File: src/rtl/var_dly_reg.sv
// Programmable-depth sample delay line over a 2^ADDR_W x DATA_W circular buffer; latency D accepted samples.
// Optional build macro VAR_DLY_FLUSH_EN zeroes oData on reset/delay load and keeps it zero through FILL.
module var_dly_reg #(
    parameter int DATA_W  = 12,
    parameter int ADDR_W  = 5,
    parameter int DLY_DEF = 16
) (
    input  logic              clk,
    input  logic              rst,
    input  logic              iValid,
    input  logic [DATA_W-1:0] iData,
    input  logic [ADDR_W-1:0] iDly,
    input  logic              iDlyLoad,
    output logic [DATA_W-1:0] oData,
    output logic              oValid,
    output logic              oBusy
);

    localparam logic [ADDR_W-1:0] DLY_RST = ADDR_W'(DLY_DEF);
    localparam logic [ADDR_W-1:0] ONE     = ADDR_W'(1);

    typedef enum logic {FILL = 1'b0, RUN = 1'b1} state_t;

    state_t            state_q, state_d;
    logic [ADDR_W-1:0] wp_q, wp_d;
    logic [ADDR_W-1:0] fcnt_q, fcnt_d;
    logic [ADDR_W-1:0] dly_q, dly_d;
    logic [DATA_W-1:0] data_q, data_d;
    logic              vld_q, vld_d;
    logic [ADDR_W-1:0] ra;
    logic [ADDR_W-1:0] dly_new;
    logic [DATA_W-1:0] mem [2**ADDR_W];

    // A zero delay would read the slot being written this edge, so it is treated as 1.
    assign dly_new = (iDly == '0) ? ONE : iDly;
    assign ra      = wp_q - dly_q;

    // Buffer contents are deliberately not reset; FILL gates any stale read.
    always_ff @(posedge clk) begin
        if (iValid && !rst) begin
            mem[wp_q] <= iData;
        end
    end

    always_ff @(posedge clk) begin
        if (rst) begin
            state_q <= FILL;
            wp_q    <= '0;
            fcnt_q  <= '0;
            dly_q   <= DLY_RST;
            data_q  <= '0;
            vld_q   <= 1'b0;
        end else begin
            state_q <= state_d;
            wp_q    <= wp_d;
            fcnt_q  <= fcnt_d;
            dly_q   <= dly_d;
            data_q  <= data_d;
            vld_q   <= vld_d;
        end
    end

    always_comb begin
        state_d = state_q;
        fcnt_d  = fcnt_q;
        dly_d   = dly_q;
        wp_d    = iValid ? wp_q + ONE : wp_q;
        if (iDlyLoad) begin
            // A sample arriving with the load counts as the first fill sample of the new delay.
            dly_d   = dly_new;
            fcnt_d  = iValid ? ONE : '0;
            state_d = (iValid && dly_new == ONE) ? RUN : FILL;
        end else if (iValid && state_q == FILL) begin
            fcnt_d = fcnt_q + ONE;
            if (fcnt_q + ONE == dly_q) begin
                state_d = RUN;
            end
        end
    end

    always_comb begin
        vld_d  = 1'b0;
        data_d = data_q;
        if (iDlyLoad) begin
`ifdef VAR_DLY_FLUSH_EN
            data_d = '0;
`endif
        end else if (iValid && state_q == RUN) begin
            vld_d  = 1'b1;
            data_d = mem[ra];
        end
    end

    assign oData  = data_q;
    assign oValid = vld_q;
    assign oBusy  = (state_q == FILL);

endmodule
File: config.mk
export PLATFORM = ihp-sg13g2
export DESIGN_NAME = var_dly_reg
export DESIGN_NICKNAME = d
export VERILOG_FILES = /design/src/rtl/var_dly_reg.sv
export SDC_FILE = /design/constraint.sdc
export NUM_CORES = 1
export LEC_CHECK = 0
export BUFFER_PORTS_ARGS = -buffer_cell sg13g2_buf_4
export CORE_MARGIN = 25
export CORE_UTILIZATION = 55
export DETAILED_ROUTE_END_ITERATION = 8
export HOLD_SLACK_MARGIN = 0.1
export PLACE_DENSITY = 0.78
export SLEW_MARGIN = 20
export SYNTH_ARGS = -nofsm -noshare
export SYNTH_HDL_FRONTEND = slang
export SYNTH_SLANG_ARGS = --single-unit
File: constraint.sdc
create_clock -name clk -period 1.36 [get_ports clk]
set_input_delay 0.204 -clock clk [delete_from_list [all_inputs] [get_ports clk]]
set_output_delay 0.204 -clock clk [all_outputs]
set_load 0.02 [all_outputs]
==> results of run 1 <==
-- worst max-delay path by stage --
stage          cells past startpoint         to  slack [ps]
2_1_floorplan                     10   oData[0]           3
3_3_place_gp                       9  oData[11]        -330
3_5_place_dp                      10   oData[0]        -530
4_1_cts                            9  oData[11]        -190
5_1_grt                            9  oData[11]        -290
6_report                           9  oData[11]        -210
-- cell type report --
class / count / share of cell area, %
multi-input combinational: 722 / 31.3
timing repair buffer: 312 / 9.49
sequential: 413 / 46.0
tie: 413 / 6.81
inverter: 6 / 0.0907
clock buffer: 66 / 6.30
-- cells by family after synthesis --
family | after synthesis | synth area share [%]
xor+xnor | 19 | 0.781
mux | 517 | 32.7
compound gates | 30 | 0.827
other cells | 1 | 0.0205
simple gates | 156 | 4.34
buf+inv | 154 | 4.09
flops | 413 | 57.3
-- flip-flops by register name, indices dropped and copies added, names as in the netlist --
name and count:
oData 12, mem 384, oValid 1, dly_q 5
fcnt_q 5, state_q 1, wp_q 5
-- power breakdown --
| part | switching (mW) | total (mW) | internal [mW] |
|---|---|---|---|
| combinational | 1.25 | 3.43 | 2.18 |
| sequential | 0.229 | 17.5 | 17.2 |
| clock | 3.48 | 9.96 | 6.47 |
-- per-layer routing --
| metal | global-route usage, % | up-vias | share of wire (%) |
|---|---|---|---|
| Metal2 | 21.6 | 5399 | 53 |
| Metal4 | 0.349 | 2 | 1.9 |
| Metal5 | 0 | - | 0.0062 |
| Metal3 | 14.9 | 154 | 46 |
| Metal1 | - | 5986 | - |
-- timing repair --
action,CTS,global route
hold endpoints to repair,34,3
hold buffers,17,2
endpoints found under the setup margin,185,335
setup buffers,18,11
resized for setup,59,83
pin swaps,17,11
-- worst max-delay path: cells and delay by family, from the launching register on --
family,cells,cell delay [ps]
DFF,1,190
AOI/OAI and AO/OA,2,300
and+or+nand+nor,5,720
buffers and inverters,2,250
-- per-stage QoR --
step           total power [mW]  setup slack (ps)  instance area [um2]  std cells  setup TNS [ps]
6_report                   30.9              -214                44000       1932           -2240
5_1_grt                    31.5              -295                44000       1932           -9510
4_1_cts                    30.8              -191                43500       1921           -1520
3_5_place_dp               20.8              -532                40000       1821           -9770
3_3_place_gp               20.7              -326                40000       1820           -4580
2_1_floorplan              19.9              3.27                38400       1702               0
-- cells in the mapped netlist, types with 2 or more instances --
library cell | number | share of area, %
buf_2 | 61 | 1.6
nor2_1 | 35 | 0.72
nand2_1 | 23 | 0.47
xnor2_1 | 12 | 0.49
buf_16 | 2 | 0.26
buf_4 | 9 | 0.37
dfrbpq_1 | 413 | 57
a21oi_1 | 5 | 0.13
o21ai_1 | 20 | 0.51
a21o_1 | 2 | 0.072
or2_1 | 2 | 0.051
xor2_1 | 7 | 0.29
mux2_1 | 409 | 21
and3_1 | 3 | 0.11
nand2b_1 | 7 | 0.18
mux4_1 | 108 | 12
buf_8 | 5 | 0.33
nor3_1 | 9 | 0.23
nand3b_1 | 2 | 0.072
inv_1 | 5 | 0.077
buf_1 | 71 | 1.5
nor2b_2 | 10 | 0.36
nor2b_1 | 36 | 0.92
nor4_2 | 12 | 0.74
nand3_1 | 12 | 0.31
==> metrics.txt, run 1 <==
First DRT Iteration DRCs 555; reg-to-reg endpoint oData[11]; # Taps 0; final-report setup violation count 23; kind of critical path flip-flop to flip-flop; largest net degree at the start of global routing 9; Worst slew margin 87.8%; fin crit share 116%; Final min period 1570 ps; Hold Crit Endpoint dly_q[0]; post-synthesis register bit count 413; via count 11541; total clock sinks 413; Core Footprint 63100 um2; CTS tree done; most frequent cells in the layout tiehi (413), dfrbpq_1 (409), mux2_1 (408); num rows 66; Die Area 92100 um2; Metal4 wire length 1.25 mm; synthesized area per cell 27.4 um2; synth warn 1; crit path DAT 1800 ps; Critical Path Source Type flip-flop; CP Capture Type flip-flop; Max VDD drop 9400 uV; fmax 0.635 GHz; initial core utilization 56.0%; first-pass GRT wire length 97.3 mm; worst r2r path cells 9; Worst Hold Path Cells 3; WL final 64.8 mm; fin. max-slew vios 0; I/O Pins 35; Max Root-Sink Buffers 3; DRT Pass-1 Iters 4; wl on Metal2 34.0 mm; Fin. Hold Viols 0; Metal3 wire length 29.5 mm; routed vias/inst 5.97; area grow syn2layout 24.7%; commonest non-fill, non-tap cell in the layout tiehi; Max Clock Skew 13.4 ps; Hold Crit Class input port to flip-flop; R2R Path Start dly_q[1]; slowest CP cell and4_2; RSZ-0062 raised after global routing yes; HPWL after detailed placement 47.4 mm; dominant synthesized flop cell dfrbpq_1; Req. time, crit path 1590 ps; hold path start iDly[0]; vias in the first global route 12696; footprint of the multi-input gates 13800 um2; LEAKAGE 1550 nW; Post-Syn Instances 1290; CP cell instances nand2b_2 > a221oi_1 > buf_2 > o21ai_1 > nand3_1 > and4_2 > buf_8 > nor2b_2 > nor4_2; TritonCTS buffer count 61; CP max FO 4; GPL Wtd Cong 0.466; Final nets 1950; register area share after synthesis 57.3%; r2r setup slk -210 ps; DRT antenna net count 0; failing checks setup timing; IO Port Bufs 34; # DRC 0; max-fanout violation count 0; Netlist Area Pre-Place 35300 um2; Reg area 20200 um2; gr ovfl total 0; final core utilization 69.8%; crit path launch dly_q[1]; chip width 303 um; Worst path max stage delay 270 ps; DIE HEIGHT 303 um; Power Density 701 nW/um2; clock root buffer buf_8; Slew @ Worst Pin 307 ps; GRT Total Usage 9.05%; Inserted Diodes 0; distinct cell type count after synthesis 35; FILL cells 2508; WHS 132 ps; H-tree depth 3; share of cells above drive strength 1 16.0%; Wirelength per Cell 33.5 um; outcome complete, but fails checks; clk slew on worst S/H paths 30 ps; max cap viols 0; slack of the critical path -214 ps; Clk Latency, worst-skew pair 350 ps; initial antenna violation count 0
No activity file was read; power rests on OpenSTA's default activity.
==> inputs of run 2 (changes only) <==
Settings changed: ABC_AREA from default to 1, CORE_UTILIZATION 55 to 57, PLACE_DENSITY 0.78 to 0.79.
==> run 2 against run 1 <==
Compared with the run above: die area increased by 11%; critical path depth rose by 7; utilization up 0.19 points; area after synthesis rose by 18%; first-iteration DRC count rose to 2.5 times the previous value; non-clock buffer count is 171 higher; largest cell class unchanged; power grew 0.46%; sequential share of layout area decreased by 6.0 points; sequential power is essentially flat; design area grew 15%; the run still ends with setup timing unresolved; routed wire length grew 35%.
==> metrics.txt, run 2 <==
outcome complete, but fails checks; failing checks setup timing; largest net degree at the start of global routing 9; Fin. Hold Viols 0; Final min period 1520 ps; max FFs per register 384; CP max FO 8; dominant synthesized flop cell dfrbpq_1; initial core utilization 57.5%; Clk Latency, worst-skew pair 350 ps; H-tree depth 3; XOR/XNOR share of the synthesized area 0.558%; reg-to-reg endpoint oData[10]; compound-cell area share of the yosys netlist 10.6%; synthesized area per cell 15.3 um2; synth top area cells dfrbpq_1 (49%), nand2_1 (18%), o21ai_1 (9.9%); fin. max-slew vios 0; wl on Metal2 45.2 mm; crit path DAT 1750 ps; GRT Total Usage 10.9%; Max Used Layer Metal5; Metal4 wire length 5.82 mm; Reg with most FFs mem; IO Port Bufs 34; vias in the first global route 19545; final core utilization 70.0%; DRT Pass-1 Iters 5; clk slew on worst S/H paths 30 ps; fin crit share 112%; LEAKAGE 1760 nW; Core Footprint 72400 um2; distinct cell type count after synthesis 26; FILL cells 3226; # DRC 0; worst r2r path cells 16; Sum Neg Setup Slack -1640 ps; HPWL after detailed placement 65.9 mm; DIE HEIGHT 320 um; Power Density 612 nW/um2; Metal3 wire length 36.2 mm; fmax 0.657 GHz; worst setup path end oData[10]; register area share after synthesis 48.6%; RSZ-0062 raised after global routing yes; Post-synth top cells nand2_1 (1019), o21ai_1 (454), dfrbpq_1 (413); # Taps 0; Slew @ Worst Pin 321 ps; Worst slew margin 87.2%; max cap viols 0; Inserted Diodes 0; Max VDD drop 16900 uV; Max Root-Sink Buffers 3; dpl ws -421 ps; kind of critical path flip-flop to flip-flop; CP Capture Type flip-flop; Die Area 103000 um2; largest family of logic cells by synthesized area simple AND/OR/NAND/NOR gates; area grow syn2layout 21.7%; initial antenna violation count 0; WL final 87.5 mm; Final nets 3453; chip width 320 um; routed vias/inst 5.81; WHS 150 ps; max-fanout violation count 0; GPL Wtd Cong 0.501; Total Power 31.0 mW; Synth area leader dfrbpq_1; Post-Syn Instances 2723; DRT antenna net count 0; Netlist Area Pre-Place 41600 um2; share of cells above drive strength 1 21.3%; commonest non-fill, non-tap cell in the layout nand2_1; final-report setup violation count 14; Wirelength per Cell 25.5 um; gr ovfl total 0; Synth top area share 48.6%; post-synthesis register bit count 413; Max Clock Skew 15.3 ps; most frequent cell after synthesis nand2_1; Hold Crit Class input port to flip-flop; First DRT Iteration DRCs 1393; footprint of the multi-input gates 16900 um2; R2R Path Start wp_q[1]; first-pass GRT wire length 134 mm; most frequent cells in the layout nand2_1 (933), o21ai_1 (454), tiehi (413); simple-gate share of the synthesized area 28.5%; CTS tree done; synth warn 1; clock root buffer buf_8; r2r setup slk -160 ps; crit path launch wp_q[1]; Req. time, crit path 1580 ps; I/O Pins 35; num rows 71; total clock sinks 413; Reg area 20200 um2; slack of the critical path -163 ps; via count 19945; Critical Path Source Type flip-flop; TritonCTS buffer count 61; mux cell area share after synthesis 0%
## run 2: cell types whose count changed after synthesis, moves of 86 or more
cell and change:
mux4_1 -108, nand3_1 +159, nand2_2 +238, nand2_1 +996, mux2_1 -409, o21ai_1 +434
buf_4 +89, inv_1 +86
## run 2: worst max-delay path, cell delays in order, from the launching register on
cell	delay (ps)
dfrbpq_2	210
buf_8	90
inv_8	20
nand2_2	40
a21oi_2	90
xnor2_1	140
buf_8	130
buf_16	80
buf_16	70
buf_16	70
buf_1	70
nand2_2	50
nand2_2	60
nand2_2	70
nand3_1	50
nand3_1	90
a21oi_2	70
## run 2: what timing repair did
item	in CTS	in global routing
hold endpoints to repair	10	0
setup endpoints to repair	106	161
hold buffers	9	0
setup buffers	5	9
pin swaps	21	42
gates resized for setup	94	121
## run 2: cell families (layout without fill, tap and decap cells)
logic type      count (synthesis)  count (layout)
simple gates                 1467            1467
compound gates                479             479
buf+inv                       347             647
xor+xnor                       16              16
other cells                     1             413
flops                         413             413
## run 2: worst min-delay path by stage
stage / start / endpoint / slack, ps / cells past startpoint
floorplan: mem[27][10] / mem[27][10] / 270 / 2
global placement: mem[7][3] / mem[7][3] / 280 / 2
detailed placement: mem[23][6] / mem[23][6] / 280 / 2
CTS: iDlyLoad / oData[9] / 120 / 4
global route: iDlyLoad / oData[9] / 120 / 4
finish: iDlyLoad / oData[9] / 150 / 4
## run 2: stage by stage
stage	instance area (um2)	cells
2_1_floorplan	44600	3135
3_3_place_gp	46300	3348
3_5_place_dp	46300	3349
4_1_cts	49800	3428
5_1_grt	50700	3435
6_report	50700	3435
## run 2: layer usage
metal	GRT usage [%]	vias to the layer above
Metal4	0.405	18
Metal3	16.7	800
Metal1	-	10019
Metal5	0	-
Metal2	27.7	9108
## run 2: area by class of cell
type / instances / area share, %
Clock buffer: 66 / 5.48
Inverter: 98 / 1.17
Multi-Input combinational cell: 1962 / 33.3
Sequential cell: 413 / 40.0
Tie cell: 413 / 5.92
Timing Repair Buffer: 483 / 14.2
## run 2: report_power, final
part,switching (mW),internal [mW],total [mW]
clock network,3.54,6.47,10.0
logic,2.01,1.75,3.75
registers,0.185,17.1,17.2
total,5.73,25.3,31.0
==> inputs of run 3 (changes only) <==
Settings changed: GPL_TIMING_DRIVEN from default to 0.
==> run 3 against run 2 <==
Compared with the run above: the run still ends with setup timing unresolved; final cell count rose by 1.4%; non-clock buffer count up 48; fmax is 23% lower; via count grew 3.1%; routed wire length is 16% higher; register-to-register slack got worse by 460 ps; hold slack better by 12 ps; first-iteration DRC count up 14%; combinational power increased by 5.6%; clock skew grew 1.9 ps; design area rose by 1.5%; largest cell class unchanged.
==> metrics.txt, run 3 (synthesis gave the netlist of run 2 again) <==
Wirelength per Cell 29.2 um; Worst Hold Path Cells 3; outcome complete, but fails checks; DRT Pass-1 Iters 4; Fin. Hold Viols 0; crit path DAT 2200 ps; H-tree depth 3; reg-to-reg endpoint oData[2]; TritonCTS buffer count 61; final core utilization 71.0%; gr ovfl total 0; Max Root-Sink Buffers 3; final-report setup violation count 23; via count 20570; Hold Crit Endpoint mem[9][3]; slack of the critical path -620 ps; Power Density 608 nW/um2; GPL Wtd Cong 0.547; max FFs per register 384; Hold Crit Class input port to flip-flop; Req. time, crit path 1580 ps; Core Footprint 72400 um2; Max Clock Skew 17.2 ps; vias in the first global route 20034; Metal4 wire length 7.59 mm; IO Port Bufs 31; Die Area 103000 um2; CP Capture Type flip-flop; share of cells above drive strength 1 22.0%; max cap viols 0; HPWL after detailed placement 77.4 mm; RSZ-0062 raised after global routing yes; # Taps 0; clock root buffer buf_8; fin crit share 146%; WL final 102 mm; commonest non-fill, non-tap cell in the layout nand2_1; GRT Total Usage 12.7%; total clock sinks 413; chip width 320 um; Metal3 wire length 43.4 mm; R2R Path Start wp_q[0]; most frequent cells in the layout nand2_1 (957), o21ai_1 (454), tiehi (413); initial antenna violation count 0; fin. max-slew vios 0; wl on Metal2 50.3 mm; fmax 0.505 GHz; max-fanout violation count 0; initial core utilization 57.5%; Clk Latency, worst-skew pair 370 ps; Total Power 31.3 mW; Inserted Diodes 0; I/O Pins 35; first-pass GRT wire length 149 mm; WHS 162 ps; Sum Neg Setup Slack -6940 ps; DIE HEIGHT 320 um; Max VDD drop 33200 uV; Max Used Layer Metal5; Final min period 1980 ps; worst r2r path cells 16; clk slew on worst S/H paths 30 ps; Critical Path Source Type flip-flop; kind of critical path flip-flop to flip-flop; Slew @ Worst Pin 383 ps; LEAKAGE 1700 nW; num rows 71; hold path start iData[3]; # DRC 0; failing checks setup timing; Reg with most FFs mem; Worst slew margin 84.7%; r2r setup slk -620 ps; area grow syn2layout 23.5%; largest net degree at the start of global routing 9; CTS tree done; routed vias/inst 5.91; CP max FO 8; First DRT Iteration DRCs 1585; Final nets 3501; DRT antenna net count 0
[run 3: timing repair]
item	in CTS	in global routing
endpoints found under the hold margin	10	1
setup buffers	36	6
endpoints found under the setup margin	328	302
resized for setup	204	89
hold buffers	14	1
pin swaps	53	37
[run 3: how the worst max path moves through the flow]
stage,cells past startpoint,from,endpoint
4_1_cts,18,dly_q[0],oData[4]
5_1_grt,18,wp_q[0],oData[3]
3_5_place_dp,18,wp_q[0],oData[4]
3_3_place_gp,15,wp_q[0],oData[4]
2_1_floorplan,15,wp_q[0],oData[0]
6_report,16,wp_q[0],oData[2]
[run 3: routing by layer]
layer	vias to the layer above	GRT usage (%)
Metal5	-	0.137
Metal4	27	0.728
Metal3	921	19.7
Metal2	9505	31.6
Metal1	10117	-
[run 3: worst max-delay path: stages, from the launching register on]
cell	delay, ps
dfrbpq_2	220
xnor2_1	230
buf_8	140
buf_16	80
buf_16	80
buf_16	80
buf_4	110
buf_8	90
o21ai_1	70
nand2_2	50
nand2_2	50
nand2_2	40
nand2_2	50
nand2_2	40
nand3_1	220
nand3_1	200
a21oi_2	80
[run 3: area by class of cell]
cell class              instances  area (um2)
plain buffers                 246        4330
clock buffers                  66        2780
fillers                      3302       21000
inverters                      98         582
multi-input cells            1962       16800
flip-flops and latches        413       20200
tie cells                     413        3000
repair buffers                285        3660
[run 3: power by group]
group	internal [mW]	total [mW]	switching [mW]
logic	1.75	3.96	2.22
clock network	6.48	10.1	3.61
registers	17.1	17.2	0.164
total	25.3	31.3	6.00
[run 3: metrics by stage]
| step | std cells | area, um2 | worst slack (ps) |
|---|---|---|---|
| after floorplan | 3135 | 44600 | 34.8 |
| after global routing | 3483 | 51400 | -707 |
| after detailed placement | 3363 | 46500 | -2040 |
| final | 3483 | 51400 | -620 |
| after global placement | 3166 | 45100 | -516 |
| after CTS | 3478 | 51100 | -619 |
